### src/rtl/fft_pkg.sv
// Shared constants and types for the FFT power-spectrum frame sequencer.
// Frame size, bin count, counter widths and the controller state encoding live here.
package fft_pkg;

   localparam int FFT_N = 256;
   localparam int NBINS = 129;
   localparam int F32_W = 32;

   // One extra bit so a counter can hold the full-frame value FFT_N.
   localparam int CNT_W = $clog2(FFT_N) + 1;
   localparam int BIN_W = $clog2(FFT_N);

   localparam logic [CNT_W-1:0] CNT_ONE   = CNT_W'(1);
   localparam logic [CNT_W-1:0] CNT_FULL  = CNT_W'(FFT_N);
   localparam logic [CNT_W-1:0] CNT_LAST  = CNT_W'(FFT_N - 1);
   localparam logic [CNT_W-1:0] CNT_NBINS = CNT_W'(NBINS);

   typedef enum logic [1:0] {
      ST_IDLE  = 2'd0,
      ST_FEED  = 2'd1,
      ST_DRAIN = 2'd2
   } ctrl_state_t;

endpackage

### src/rtl/fft_skid_fifo.sv
// Two-entry skid FIFO with fall-through: when empty, the input is presented at the head
// in the same cycle, so a freshly read sample reaches the pipeline without an extra stage.
module fft_skid_fifo
   import fft_pkg::*;
(
   input  logic             clk,
   input  logic             rst_n,
   input  logic             flush_i,
   input  logic             in_valid_i,
   input  logic [F32_W-1:0] in_data_i,
   output logic             out_valid_o,
   output logic [F32_W-1:0] out_data_o,
   input  logic             out_ready_i,
   output logic [1:0]       occ_o
);

   logic [F32_W-1:0] mem_q [2];
   logic             wr_ptr_q, wr_ptr_d;
   logic             rd_ptr_q, rd_ptr_d;
   logic [1:0]       occ_q, occ_d;
   logic             empty;
   logic             store;
   logic             pop_mem;

   assign empty   = (occ_q == 2'd0);
   // Input is stored unless it bypasses straight through an empty FIFO into a ready sink.
   assign store   = in_valid_i && (!empty || !out_ready_i);
   assign pop_mem = out_ready_i && !empty;

   assign out_valid_o = !empty || in_valid_i;
   assign occ_o       = occ_q;

   always_comb begin
      // NOTE: defaults first in every always_comb so no path leaves a variable unassigned (no latch).
      out_data_o = '0;
      if (!empty) begin
         out_data_o = mem_q[rd_ptr_q];
      end else if (in_valid_i) begin
         out_data_o = in_data_i;
      end
   end

   always_comb begin
      wr_ptr_d = wr_ptr_q;
      rd_ptr_d = rd_ptr_q;
      occ_d    = occ_q;
      if (flush_i) begin
         wr_ptr_d = 1'b0;
         rd_ptr_d = 1'b0;
         occ_d    = 2'd0;
      end else begin
         if (store) begin
            wr_ptr_d = ~wr_ptr_q;
         end
         if (pop_mem) begin
            rd_ptr_d = ~rd_ptr_q;
         end
         unique case ({store, pop_mem})
            2'b10:   occ_d = occ_q + 2'd1;
            2'b01:   occ_d = occ_q - 2'd1;
            default: occ_d = occ_q;
         endcase
      end
   end

   // NOTE: sequential state uses non-blocking assignments so every flop samples pre-edge values.
   always_ff @(posedge clk or negedge rst_n) begin
      if (!rst_n) begin
         wr_ptr_q <= 1'b0;
         rd_ptr_q <= 1'b0;
         occ_q    <= 2'd0;
      end else begin
         wr_ptr_q <= wr_ptr_d;
         rd_ptr_q <= rd_ptr_d;
         occ_q    <= occ_d;
      end
   end

   // NOTE: data storage has no reset; occupancy alone decides whether an entry is meaningful.
   always_ff @(posedge clk) begin
      if (store && !flush_i) begin
         mem_q[wr_ptr_q] <= in_data_i;
      end
   end

endmodule

### src/rtl/fft_frame_ctrl.sv
// Frame sequencer: streams one FFT_N-sample frame from the circular sample RAM into the
// power-spectrum pipeline and writes bins 0..NBINS-1 of the returned spectrum to the power RAM.
module fft_frame_ctrl
   import fft_pkg::*;
#(
   parameter int ADDR_W = 10
) (
   input  logic              hclk,
   input  logic              rst_n,
   input  logic              start,
   input  logic              abort,
   input  logic [ADDR_W-1:0] rd_base,
   output logic              busy,
   output logic              done,
   output logic              err_last,
   output logic              err_stray,
   output logic [15:0]       frame_cnt,
   output logic              rd_en,
   output logic [ADDR_W-1:0] rd_addr,
   input  logic [31:0]       rd_data,
   output logic [31:0]       fft_data,
   output logic              fft_valid,
   input  logic              fft_ready,
   input  logic [31:0]       pw_data,
   input  logic              pw_valid,
   input  logic              pw_last,
   output logic              pw_ready,
   output logic              pw_we,
   output logic [7:0]        pw_addr,
   output logic [31:0]       pw_wdata
);

   ctrl_state_t       state_q, state_d;
   logic [ADDR_W-1:0] base_q, base_d;
   logic [CNT_W-1:0]  rd_cnt_q, rd_cnt_d;
   logic [CNT_W-1:0]  feed_cnt_q, feed_cnt_d;
   logic [CNT_W-1:0]  bin_cnt_q, bin_cnt_d;
   logic              inflight_q;
   logic              done_q, done_d;
   logic              err_last_q, err_last_d;
   logic              err_stray_q, err_stray_d;
   logic [15:0]       frame_cnt_q, frame_cnt_d;

   logic [1:0]        fifo_occ;
   logic              in_frame;
   logic              start_ok;
   logic              fft_acc;
   logic              bin_in_frame;
   logic              bin_last_idx;

   assign in_frame     = (state_q != ST_IDLE);
   assign start_ok     = start && !abort && (state_q == ST_IDLE);
   assign fft_acc      = fft_valid && fft_ready;
   assign bin_in_frame = pw_valid && in_frame;
   assign bin_last_idx = (bin_cnt_q == CNT_LAST);

   // Credit check counts the read still in flight so the FIFO can never be overrun.
   assign rd_en   = (state_q == ST_FEED) && !abort && (rd_cnt_q < CNT_FULL) &&
                    ((fifo_occ + {1'b0, inflight_q}) < 2'd2);
   assign rd_addr = base_q + ADDR_W'(rd_cnt_q);

   fft_skid_fifo u_skid (
      .clk         (hclk),
      .rst_n       (rst_n),
      .flush_i     (abort),
      .in_valid_i  (inflight_q),
      .in_data_i   (rd_data),
      .out_valid_o (fft_valid),
      .out_data_o  (fft_data),
      .out_ready_i (fft_ready),
      .occ_o       (fifo_occ)
   );

   assign pw_ready = 1'b1;
   assign pw_we    = bin_in_frame && (bin_cnt_q < CNT_NBINS);
   assign pw_addr  = pw_we ? bin_cnt_q[BIN_W-1:0] : '0;
   assign pw_wdata = pw_we ? pw_data : '0;

   assign busy      = in_frame;
   assign done      = done_q;
   assign err_last  = err_last_q;
   assign err_stray = err_stray_q;
   assign frame_cnt = frame_cnt_q;

   always_comb begin
      state_d     = state_q;
      base_d      = base_q;
      rd_cnt_d    = rd_cnt_q;
      feed_cnt_d  = feed_cnt_q;
      bin_cnt_d   = bin_cnt_q;
      err_last_d  = err_last_q;
      err_stray_d = err_stray_q;
      frame_cnt_d = frame_cnt_q;
      done_d      = 1'b0;

      unique case (state_q)
         ST_IDLE: begin
            if (start_ok) begin
               state_d     = ST_FEED;
               base_d      = rd_base;
               rd_cnt_d    = '0;
               feed_cnt_d  = '0;
               bin_cnt_d   = '0;
               err_last_d  = 1'b0;
               err_stray_d = 1'b0;
            end
         end
         ST_FEED: begin
            if (rd_en) begin
               rd_cnt_d = rd_cnt_q + CNT_ONE;
            end
            if (fft_acc) begin
               feed_cnt_d = feed_cnt_q + CNT_ONE;
               if (feed_cnt_q == CNT_LAST) begin
                  state_d = ST_DRAIN;
               end
            end
         end
         ST_DRAIN: begin
            // The frame ends on the bin count, whatever pw_last says.
            if (bin_in_frame && bin_last_idx) begin
               state_d     = ST_IDLE;
               done_d      = 1'b1;
               frame_cnt_d = frame_cnt_q + 16'd1;
            end
         end
         default: state_d = ST_IDLE;
      endcase

      if (bin_in_frame) begin
         bin_cnt_d = bin_cnt_q + CNT_ONE;
         if (pw_last != bin_last_idx) begin
            err_last_d = 1'b1;
         end
      end
      if (pw_valid && !in_frame) begin
         err_stray_d = 1'b1;
      end

      if (abort) begin
         state_d     = ST_IDLE;
         rd_cnt_d    = '0;
         feed_cnt_d  = '0;
         bin_cnt_d   = '0;
         done_d      = 1'b0;
         frame_cnt_d = frame_cnt_q;
      end
   end

   always_ff @(posedge hclk or negedge rst_n) begin
      if (!rst_n) begin
         state_q     <= ST_IDLE;
         base_q      <= '0;
         rd_cnt_q    <= '0;
         feed_cnt_q  <= '0;
         bin_cnt_q   <= '0;
         inflight_q  <= 1'b0;
         done_q      <= 1'b0;
         err_last_q  <= 1'b0;
         err_stray_q <= 1'b0;
         frame_cnt_q <= '0;
      end else begin
         state_q     <= state_d;
         base_q      <= base_d;
         rd_cnt_q    <= rd_cnt_d;
         feed_cnt_q  <= feed_cnt_d;
         bin_cnt_q   <= bin_cnt_d;
         inflight_q  <= rd_en;
         done_q      <= done_d;
         err_last_q  <= err_last_d;
         err_stray_q <= err_stray_d;
         frame_cnt_q <= frame_cnt_d;
      end
   end

endmodule

### config.mk
export PLATFORM = asap7
export DESIGN_NAME = fft_frame_ctrl
export DESIGN_NICKNAME = d
export VERILOG_FILES = /design/src/rtl/fft_pkg.sv /design/src/rtl/fft_skid_fifo.sv /design/src/rtl/fft_frame_ctrl.sv
export SDC_FILE = /design/constraint.sdc
export NUM_CORES = 1
export LEC_CHECK = 0
export ABC_AREA = 1
export BUFFER_PORTS_ARGS = -buffer_cell BUFx2_ASAP7_75t_R
export CAP_MARGIN = 20
export CORE_MARGIN = 1.2
export CORE_UTILIZATION = 40
export CORNER = TC
export CTS_BUF_LIST = BUFx2_ASAP7_75t_R
export CTS_CLUSTER_DIAMETER = 15
export CTS_CLUSTER_SIZE = 24
export DETAILED_ROUTE_END_ITERATION = 16
export GPL_ROUTABILITY_DRIVEN = 0
export PLACE_DENSITY = 0.67
export SLEW_MARGIN = 5
export SYNTH_ARGS = -nofsm -noshare
export SYNTH_HDL_FRONTEND = slang
export SYNTH_SLANG_ARGS = --single-unit
### constraint.sdc
# times in ps, capacitances in fF
create_clock -name hclk -period 400 [get_ports hclk]
set_clock_uncertainty 15 [all_clocks]
set_input_delay 80 -clock hclk [delete_from_list [all_inputs] [get_ports hclk]]
set_output_delay 80 -clock hclk [all_outputs]
set_load 1 [all_outputs]
* Word-level counts from Yosys, hierarchy flattened
Memories as Yosys holds them, arrays and structs flattened.
Cells that the tools add are included.
** Storage, ports and cells
- Flip-flop bits (word level) :: 63
- Bits in latches :: 0
- Bits in writable memories :: 64
- Bits in read-only memories :: 0
- Output and inout port bits :: 106
- Logic and storage cells :: 115
- Memories kept :: 1
** Operators by class
- $add $sub $neg :: 8
- Multiply operators :: 0
- Divide/modulo/power cells :: 0
- Magnitude comparators :: 3
- Equality and inequality tests :: 12
- Shift operators :: 0
- Multiplexer cells :: 38
- Bitwise logic cells :: 3
- Reductions and logical operators :: 37
** Memory list
- u_skid.mem_q :: words 2, width 32, read ports 1, clocked after memory_dff 0, wr ports 1, RTL line fft_skid_fifo.sv:17 : logic [F32_W-1:0] mem_q [2];
** Operator list (number)
- 32-bit 2-to-1 mux :: 3
- 9-bit 2-to-1 mux :: 8
- 9-bit one-hot mux with 2 select lines :: 2
- 9-bit by 1-bit adder with 9-bit output, second input constant :: 3
- 9-bit by 8-bit == test with 1-bit output, second input constant :: 2
- 16-bit by 1-bit adder with 16-bit output, second input constant :: 1
- 1-bit 2-to-1 mux :: 16
- 1-bit logical AND :: 13
- 2-bit 2-to-1 mux :: 6
- 3-bit != test, second input constant :: 4
- 3-bit nonzero test :: 4
- 10-bit by 9-bit adder with 10-bit output :: 1
- 2-bit nonzero test :: 5
- 9-bit by 8-bit < comparator with 1-bit output, second input constant :: 1
- 9-bit < comparator, second input constant :: 1
- 3-bit AND reduction :: 3
- 8-bit 2-to-1 mux :: 1
- 2-bit one-hot mux with 3 select lines :: 1
- 2-bit AND reduction :: 3
- 2-bit by 1-bit == test with 1-bit output, second input constant :: 2
- 2-bit == test, second input constant :: 2
- 1-bit logical NOT :: 4
- 2-bit logical NOT :: 2
- 2-bit one-hot mux with 2 select lines :: 1
- 9 further kinds :: 12

* Longest topological paths before layout
Gate-level depths: netlist (run 1).
- Word-level depth :: 7
- Mapped depth :: 10

* Cells and area by module
Synthesis (run 1) repeated with hierarchy kept, for this count alone.
** Unflattened totals
- Cell total of the unflattened synthesis :: 842
- Area, all modules :: 111.085 um^2
** Modules (own cells, without submodules)
- fft_frame_ctrl :: instances 1, cells each 458, area an instance 60.682 um^2, sequential area each 22.366 um^2
- fft_skid_fifo :: instances 1, cells each 384, area an instance 50.403 um^2, sequential area each 20.179 um^2

* Worst setup path before layout (run 1)
OpenSTA, ideal clock, no wires.
- Path kind :: register to output
- Start point :: register rd_cnt_q[0]
- End point :: output port rd_addr[6]
- Arrival time :: 242.3 ps
- Setup slack :: 62.7 ps
- Stages on the path, launching flop included :: 9
- Path buffers :: 0
- Cells stage by stage :: DFFASRHQNx1 -> INVx1 -> NAND2x1 -> INVx1 -> FAx1 -> OAI21x1 -> AND2x2 -> AO21x1 -> XOR2x2
** Between the ends
- Longest elaborated chain between the ends :: 1
** Ends and longest elaborated chain
- start: declaration :: RTL line fft_frame_ctrl.sv:35 : logic [CNT_W-1:0] rd_cnt_q, rd_cnt_d;
- start signal: assignment :: RTL line fft_frame_ctrl.sv:165 : rd_cnt_q <= rd_cnt_d;
- 10-bit by 9-bit adder with 10-bit output :: RTL line fft_frame_ctrl.sv:60 : assign rd_addr = base_q + ADDR_W'(rd_cnt_q);
- end: declaration :: RTL line fft_frame_ctrl.sv:19 : output logic [ADDR_W-1:0] rd_addr,
Every way passes these cells.

* Worst setup path after layout (run 1)
Ends and elaborated chain as after synthesis.

==> results of run 1 <==
[per-layer routing]
metal | vias to the layer above | part of all wire
M4 | 150 | 0.062
M1 | 3355 | -
M6 | 0 | 0
M5 | 0 | 0.056
M7 | - | 0
M3 | 415 | 0.48
M2 | 4450 | 0.41
[layout make-up]
cell class / count / area [um2] / area share
Timing Repair Buffer: 295 / 23.8 / 0.170
Tie cell: 64 / 2.80 / 0.0201
Clock buffer: 17 / 1.24 / 0.00888
Clock inverter: 15 / 1.79 / 0.0128
Sequential cell: 127 / 42.5 / 0.305
Inverter: 76 / 3.66 / 0.0262
Tap cell: 120 / 3.50 / 0.0251
Timing Repair inverter: 1 / 0.0729 / 0.000522
Multi-Input combinational cell: 595 / 60.2 / 0.431
[cell families after synthesis]
| logic type | Yosys count | synth area share |
|---|---|---|
| AOI/OAI and AO/OA | 229 | 0.218 |
| other | 1 | 0.000401 |
| and+or+nand+nor | 324 | 0.274 |
| adders and majority gates | 1 | 0.00187 |
| xor gates and xnor gates | 34 | 0.0500 |
| buffers and inverters | 119 | 0.0656 |
| DFF | 127 | 0.390 |
[worst reg2reg max path, stage delays in order (launching register included)]
cell         delay [ps]
DFFASRHQNx1          93
INVx1                43
NAND2x2              24
NOR3x2               25
NAND2x2              29
NOR2x2               39
INVx8                32
NAND2x1              21
OAI21x1              10
[layout by cell type, fill, tap and decap left out, drive strengths merged, types with 46 or more instances in the layout]
cell	Yosys	layout
BUF	43	312
AND2	93	93
AO21	91	91
INV	76	90
NAND2	80	80
NOR2	74	74
TIEHI	1	64
DFFHQN	64	64
DFFASRHQN	63	63
AND3	54	54
OA21	46	46
[registers in the layout (all words and copies together), names as in the netlist]
signal and cells:
rd_cnt_q 9, base_q 10, err_last 1, u_skid.occ_o 2
err_stray 1, inflight_q 1, state_q 2, frame_cnt 16
feed_cnt_q 9, u_skid.rd_ptr_q 1, bin_cnt_q 9, done 1
u_skid.wr_ptr_q 1, u_skid.mem_q 64
[repair_timing]
action / CTS / global route
setup buffers: 32 / 14
cloned: 7 / 1
setup endpoints to repair: 81 / 81
endpoints found under the hold margin: 93 / 10
hold buffers: 39 / 10
pin swaps: 24 / 50
resized for setup: 21 / 47
[stage by stage]
step / util / power, mW
after CTS: 0.515 / 1.32
final: 0.525 / 1.33
after global routing: 0.525 / 1.38
after floorplan: - / 0.954
after detailed placement: 0.477 / 1.07
after global placement: 0.477 / 1.07
[final timing paths]
kind                                  endpoint  slack [ps]  depth (start not counted)
max                                 rd_addr[6]         -34                          9
max in group asynchronous         frame_cnt[1]         252                          3
min reg2reg                       frame_cnt[3]          46                          1
min in group hclk          u_skid.mem_q[0][14]          12                          3
min                                  base_q[6]           9                          2
max reg2reg                      frame_cnt[12]          49                          8
[report_power, final]
group / internal (mW) / switching, mW
logic: 0.329 / 0.257
clock network: 0.0627 / 0.163
registers: 0.456 / 0.0610
==> impl_results.md, run 1 <==
- CTS tree: built
- M4 Use GR: 0.0227
- FFs w/ async S/R, synth: 0.496
- DR vias/cell: around 6.4
- Nets: ~1300
- Max-slew violations: 0
- Failing checks: setup timing
- # setup viols final: 6
- Worst Setup Slack, final: -34.2 ps
- Post-route cell area: approximately 140 um2
- Post-Layout Cell Count: between 1000 and 1500
- Routed WL: roughly 2400 um
- Drt first pass iters: 4
- Sequential share of the synthesized area: 0.390
- CP max FO: 2
- M2 WL: slightly below 1000 um
- Post-synth top area share: 0.219
- First-pass GRT wire length: between 3000 and 4000 um
- Clk root buf: BUFx2
- CP Data Arrival Time: around 340 ps
- Commonest cells in the netlist: 92 x AND2x2, 91 x AO21x1, 74 x NAND2x1, 71 x INVx1, 68 x NOR2x1
- IO Pins: roughly 190
- Core area: ~270 um2
- Hold Path Class: in -> async
- Die X: between 15 and 20 um
- Synth top area cells: DFFASRHQNx1 22%, DFFHQNx1 17%, AND2x2 7.4%
- CP Buf/Inv Count: 3
- Cell family with most CP delay: flip-flops
- Crit path cell chain: INVx2, NAND2x1, INVx1, FAx1, OAI21x1, AND2x2, AO21x1, XOR2x2, BUFx3
- Crit path launch: rd_cnt_q[0]
- Synth Register Bits: roughly 130
- Status: complete, but fails checks
- CTS Buf Count: 17
- CTS H-tree depth: 4
- Die Area: 357 um2
- Area grow syn2layout: 28.1%
- Clock sinks: about 130
- Total GRT Usage: 0.0798
- Post-synth top area cell: DFFASRHQNx1
- FP Rows: 60
- Synth Flop Type: DFFHQNx1
- Post-synth cell types: 40
- Most common cell in the netlist: AND2x2
- F_max: approximately 2300 MHz
- Yosys warning count: 1
- Clock Pin Slew Worst Setup and Hold Paths: approximately 41 ps
- Post-route ant nets: 0
- CTS max path bufs: 2
- CP Class: reg -> out
- Worst Path Required: between 300 and 400 ps
- Placed wire-length estimate: roughly 1700 um
- Die H: approximately 19 um
- M4 wire length: roughly 150 um
- Max-slew headroom: 0.519
- RR Startpoint: bin_cnt_q[7]
- GR peak layer: M2
- M3 wire len: roughly 1100 um
- Initial Utilization: 0.410
- Hold WS: approximately 9.3 ps
- Share of layout cells above drive strength 1: 0.453
- WL/cell: 1.83 um
- Placed Area: roughly 130 um2
- Syn avg cell area: approximately 0.13 um2
- GR Util M3: 0.154
- Worst-Margin Slew: approximately 150 ps
- P_leak: around 120 nW
- RSZ-0062 raised after global routing: true
- Mapped Area: approximately 110 um2
- Fillers: 1441
- Skew-Pair Late Insertion Delay: approximately 86 ps
- Endpoint class of the critical path: output port
- Largest net degree at the start of global routing: 65
- DRC Markers: 0
- Tmin final: approximately 430 ps
- Place WS: ~21 ps
- Cells after Synth: about 840
- Worst path slowest cell: DFFASRHQNx1
- Detailed-route via count: roughly 8400
- Setup TNS: -140 ps
- CP startpoint kind: flip-flop
- DP Cell Count: 1176
- Final Hold Vio Count: 0
- Critical path's largest stage delay: between 70 and 80 ps
- Port Buffers: roughly 190
- ANT cells: 0
- Vias in the first global route: approximately 8000
- M2 global-route usage: 0.182
- Max VDD drop: between 4 and 5 mV
- DRT iter0 DRCs: 111
- Pwr dens: roughly 9500 nW/um2
- Fin crit share: 1.09
- Max Cap Viol: 0
- Global route overflow: 0
Power figures use the tool's default switching activity.
==> run 2: changes to the inputs <==
--- a/config.mk
+++ b/config.mk
@@ -16,7 +16,7 @@
 export CTS_CLUSTER_SIZE = 24
 export DETAILED_ROUTE_END_ITERATION = 16
 export GPL_ROUTABILITY_DRIVEN = 0
-export PLACE_DENSITY = 0.67
+export PLACE_DENSITY_LB_ADDON = 0.2
 export SLEW_MARGIN = 5
 export SYNTH_ARGS = -nofsm -noshare
 export SYNTH_HDL_FRONTEND = slang
==> run 2 against run 1 <==
  * The flow still finishes with violations (setup timing)
  * Global-route usage is 0.24 points higher
  * Combinational power increased by 3%
  * Via count increased by 1.1%
  * Maximum frequency decreased by 0.57%
  * Largest power group unchanged
  * Critical endpoint unchanged
  * Highest routed layer unchanged
==> impl_results.md, run 2 (synthesis gave the netlist of run 1 again) <==
- Clk root buf: BUFx2
- M2 WL: 992 um
- Sequential Area: 42.5 um2
- Detailed-route via count: approximately 8500
- Port Buffers: approximately 190
- CP startpoint kind: flip-flop
- P_leak: roughly 130 nW
- M3 wire len: between 1000 and 1500 um
- Final Hold Vio Count: 0
- Post-route cell area: approximately 140 um2
- Global route overflow: 0
- DRT iter0 DRCs: ~120
- Die X: about 19 um
- Setup TNS: -221 ps
- Die H: about 19 um
- Critical path's largest stage delay: about 70 ps
- Drt first pass iters: 4
- Most common cell after layout, fill and taps aside: BUFx2
- Share of power burned in registers: 0.384
- M4 wire length: 161 um
- Commonest non-fill, non-tap cells in the layout: 189 x BUFx2, 105 x BUFx3, 92 x AND2x2
- Max-slew violations: 0
- Switching power: between 0.4 and 0.5 mW
- Skew-Pair Late Insertion Delay: about 85 ps
- WL/cell: around 1.9 um
- Switching fraction of total power: 0.360
- Routed WL: approximately 2500 um
- DP Cell Count: 1177
- Initial Utilization: 0.410
- Failing checks: setup timing
- Logic pwr share: 0.449
- Clock share of power: 0.168
- Placed Area: approximately 130 um2
- Hold Path Class: in -> reg
- FP Rows: 60
- Worst path slowest cell: DFFASRHQNx1
- CTS tree: built
- Most flops, register: u_skid.mem_q
- CP Class: reg -> out
- Max reg flops: 64
- Share of layout cells above drive strength 1: 0.454
- Placed wire-length estimate: 1680 um
- CTS max path bufs: 2
- Multi-input logic area: ~60 um2
- Worst Setup Slack, final: -36.7 ps
- Max-slew headroom: 0.472
- DR vias/cell: roughly 6.5
- Pwr dens: 9590 nW/um2
- CTS H-tree depth: 4
- Area grow syn2layout: 29.0%
- Post-route ant nets: 0
- IO Pins: between 150 and 200
- ANT cells: 0
- Fin util: 0.529
- Tmin final: 437 ps
- Largest net degree at the start of global routing: 65
- F_max: approximately 2300 MHz
- DRC Markers: 0
- Die Area: 357 um2
- CTS Buf Count: 17
- DR top layer: M5
- Fin crit share: 1.09
- Endpoint class of the critical path: output port
- CP Data Arrival Time: 342 ps
- Crit path cell chain: INVx2, NAND2x1, INVx1, FAx1, OAI21x1, AND2x2, AO21x1, XOR2x2, BUFx3
- Vias in the first global route: between 7000 and 8000
- Fillers: roughly 1500
- Core area: approximately 270 um2
- CP max FO: 2
- P_int: 0.863 mW
- Max Cap Viol: 0
- # setup viols final: 21
- Worst Path Required: a little over 300 ps
- Clock sinks: 127
- RSZ-0062 raised after global routing: true
- Status: complete, but fails checks
- Total GRT Usage: 0.0822
- First-pass GRT wire length: slightly below 4000 um
- Clock Pin Slew Worst Setup and Hold Paths: 41 ps
- Post-Layout Cell Count: 1308
- Total power draw: between 1 and 1.5 mW
- Worst-Margin Slew: 169 ps
- Nets: between 1000 and 1500
- Hold path cells: 3
- Max VDD drop: ~5.1 mV
- Reg2reg path depth: 8
## run 2: cell types whose count changed in the layout (fill, tap and decap cells not counted), moves of 2 or more
cell and delta:
BUFx3 +8, BUFx12f +3, BUFx2 -15, INVx2 +2
## run 2: per-stage QoR
step	setup WS, ps	hold WS (ps)
6_report	-36.7	9.92
4_1_cts	-45.0	0.184
3_5_place_dp	20.5	48.2
3_3_place_gp	23.5	47.9
5_1_grt	-58.7	0.195
2_1_floorplan	62.7	43.8
## run 2: worst max-delay path: cells and delay by family, from the launching register on
kind	cells	cell delay, ps
fa+ha+maj	1	33
compound gates	2	39
simple gates	2	40
flops	1	70
xor+xnor	1	32
buf+inv	3	42
## run 2: what timing repair did
action / CTS / global route
cloned: 7 / 5
hold buffers: 38 / 7
pin swaps: 39 / 57
hold endpoints to repair: 87 / 8
setup buffers: 31 / 11
resized for setup: 37 / 65
setup endpoints to repair: 82 / 80
## run 2: final timing paths
| kind | from | endpoint | slack, ps |
|---|---|---|---|
| worst min-delay path | rd_base[4] | base_q[4] | 10 |
| worst max register to register | bin_cnt_q[7] | frame_cnt[13] | 46 |
| worst max-delay path | rd_cnt_q[0] | rd_addr[6] | -37 |
| worst min register to register | feed_cnt_q[8] | feed_cnt_q[8] | 46 |
| max in group asynchronous | rst_n | frame_cnt[9] | 251 |
| min in group asynchronous | rst_n | base_q[3] | 12 |
## run 2: layer usage
| metal | vias to the layer above | GRT usage |
|---|---|---|
| M7 | - | 0 |
| M6 | 0 | 0 |
| M5 | 0 | 0.0319 |
| M4 | 165 | 0.0245 |
| M3 | 404 | 0.162 |
| M2 | 4538 | 0.184 |
| M1 | 3351 | - |
## run 2: area by class of cell
type	count	share of cell area
Multi-Input combinational cell	595	0.429
Clock inverter	15	0.0126
Clock buffer	17	0.00881
Timing Repair Buffer	294	0.176
Tie cell	64	0.0199
Tap cell	120	0.0249
Sequential cell	127	0.303
Inverter	76	0.0260
## run 2: power groups by stage
stage	clock network, mW	registers [mW]	logic (mW)
floorplan	0	0.531	0.423
global placement	0	0.535	0.532
detailed placement	0	0.536	0.534
CTS	0.231	0.518	0.573
global route	0.243	0.523	0.639
finish	0.226	0.517	0.605
==> run 3: changes to the inputs <==
--- a/config.mk
+++ b/config.mk
@@ -5,7 +5,6 @@
 export SDC_FILE = /design/constraint.sdc
 export NUM_CORES = 1
 export LEC_CHECK = 0
-export ABC_AREA = 1
 export BUFFER_PORTS_ARGS = -buffer_cell BUFx2_ASAP7_75t_R
 export CAP_MARGIN = 20
 export CORE_MARGIN = 1.2
==> run 3 against run 2 <==
  * The run still ends with setup timing unresolved
  * Total power increased by 11%
  * Clock power increased by 8%
  * Global-route usage about the same
  * Clock-buffer cell count unchanged
  * Synthesized area decreased by 1.6%
  * Register-to-register slack got worse by 31 ps
  * Highest routed layer unchanged
  * Critical path depth decreased by 2
==> impl_results.md, run 3 <==
- Max-slew headroom: 0.384
- Drt first pass iters: 3
- Fin util: 0.547
- Clk root buf: BUFx2
- Most flops, register: u_skid.mem_q
- F_max: roughly 2100 MHz
- Hold Path Class: in -> async
- Synth Flop Type: DFFHQNx1
- Post-synth top area cell: DFFASRHQNx1
- Commonest non-fill, non-tap cells in the layout: 181 x BUFx2, 155 x AO21x1, 117 x NOR2x1
- Endpoint class of the critical path: output port
- P_leak: about 130 nW
- Compound-Gate Fraction of Synth Area: 0.210
- WL/cell: 1.91 um
- Routed WL: 2520 um
- Detailed-route via count: about 8700
- XOR/XNOR Fraction of Synth Area: 0.0541
- Max reg flops: 64
- DRT iter0 DRCs: 142
- RSZ-0062 raised after global routing: true
- CTS max path bufs: 2
- CP Class: reg -> out
- Die Area: 352 um2
- FP Rows: 60
- Core area: 264 um2
- IO Pins: approximately 190
- Commonest cells in the netlist: 155 x AO21x1, 124 x NOR2x1, 80 x INVx1, 64 x DFFHQNx1, 63 x DFFASRHQNx1
- # setup viols final: 50
- Tmin final: 468 ps
- Share of layout cells above drive strength 1: 0.403
- Most common cell after layout, fill and taps aside: BUFx2
- Post-route ant nets: 0
- Cells after Synth: between 800 and 900
- Max VDD drop: slightly above 5 mV
- CTS Buf Count: 17
- Simple-gate share of the synthesized area: 0.263
- Max Cap Viol: 0
- Post-synth cell types: 34
- Global route overflow: 0
- Area grow syn2layout: 34.9%
- Die X: 18.8 um
- Largest family of logic cells by synthesized area: simple AND/OR/NAND/NOR gates
- CP startpoint kind: flip-flop
- Worst Path Required: ~300 ps
- Placed wire-length estimate: between 1500 and 2000 um
- Failing checks: setup timing
- Clock sinks: about 130
- Worst Setup Slack, final: -67.8 ps
- Initial Utilization: 0.406
- Syn avg cell area: around 0.13 um2
- Max-slew violations: 0
- Die H: 18.8 um
- Synth Register Bits: between 100 and 150
- Port Buffers: around 190
- Adder-cell share of the synthesized area: 0.00313
- First-pass GRT wire length: between 3000 and 4000 um
- Yosys warning count: 1
- Total GRT Usage: 0.0823
- Post-synth top area share: 0.223
- CTS tree: built
- Final Hold Vio Count: 0
- Clock Pin Slew Worst Setup and Hold Paths: 44 ps
- CP max FO: 4
- ANT cells: 0
- Sequential share of the synthesized area: 0.397
- CP Data Arrival Time: 373 ps
- DRC Markers: 0
- Synth top area cells: DFFASRHQNx1 22%, DFFHQNx1 17%, AO21x1 13%
- Pwr dens: a little over 10000 nW/um2
- FFs w/ async S/R, synth: 0.496
- Fin crit share: 1.17
- Largest net degree at the start of global routing: 65
- CTS H-tree depth: 4
- Setup TNS: -1054 ps
- Skew-Pair Late Insertion Delay: roughly 87 ps
- Nets: 1266
- Worst-Margin Slew: between 150 and 200 ps
- Mapped Area: between 100 and 150 um2
- Vias in the first global route: 7882
- Status: complete, but fails checks
- Most common cell in the netlist: AO21x1
- DR vias/cell: 6.58
==> run 3: cell types whose count changed after synthesis, moves of 22 or more <==
cell / delta
AOI21x1: -33
AND2x2: -44
AO21x1: +64
NOR2x1: +56
NAND2x1: -58
OA21x2: -35
BUFx2: +22
==> run 3: what timing repair did <==
action,4_1_cts,5_1_grt
endpoints found under the hold margin,96,7
setup endpoints to repair,83,79
hold buffers,47,7
pin swaps,51,27
gates resized for setup,133,76
cloned,4,7
setup buffers,20,9
==> run 3: cell type report <==
cell class,instances,area (um2)
Fill cell,1441,120
Tie cell,64,2.80
Timing Repair Buffer,320,29.0
Multi-Input combinational cell,574,59.3
Tap cell,120,3.50
Clock inverter,15,2.61
Inverter,80,3.60
Clock buffer,17,1.24
Sequential cell,127,42.5
==> run 3: cells by family after synthesis <==
kind of cell	count (synthesis)
flops	127
simple gates	312
other cells	1
compound gates	224
buf+inv	138
xor+xnor	36
fa+ha+maj	2
==> run 3: through the flow <==
stage / power (mW) / worst slack, ps / hold WS, ps / cell area [um2] / std cells
3_3_place_gp: 1.15 / 11.4 / 41.6 / 127 / 1193
5_1_grt: 1.56 / -88.7 / 0.0796 / 145 / 1317
6_report: 1.50 / -67.8 / 7.75 / 145 / 1317
2_1_floorplan: 1.01 / 10.1 / 40.2 / 110 / 903
4_1_cts: 1.48 / -80.4 / 3.34 / 141 / 1296
3_5_place_dp: 1.15 / 11.4 / 42.1 / 127 / 1193
==> run 3: worst paths after layout <==
kind / from / to / slack, ps / cells past startpoint
worst max-delay path: base_q[1] / rd_addr[9] / -68 / 7
min in group hclk: start / bin_cnt_q[2] / 9 / 3
worst min-delay path: rst_n / frame_cnt[6] / 8 / 3
worst max register to register: bin_cnt_q[3] / frame_cnt[3] / 15 / 6
max in group asynchronous: rst_n / u_skid.rd_ptr_q / 277 / 4
worst min register to register: err_last / err_last / 40 / 1
==> run 3: power by group <==
part | total [mW] | switching, mW | internal (mW)
combinational | 0.727 | 0.305 | 0.421
sequential | 0.529 | 0.0711 | 0.457
clock | 0.243 | 0.175 | 0.0675
total | 1.50 | 0.552 | 0.946
==> run 3: per-layer routing <==
metal  up-vias  wire (um)  track usage
M1        3444          -            -
M2        4712       1030        0.196
M3         419       1180        0.161
M4          90        218       0.0237
M5           0         88       0.0228
M6           0          0            0
M7           -          0            0
==> run 3: critical path, cell delays in order, from the launching register on <==
cell and delay (ps):
DFFASRHQNx1 73, BUFx3 27, OA22x2 30, AO221x1 34
AND5x1 26, OA31x2 25, OR5x1 48, BUFx3 22
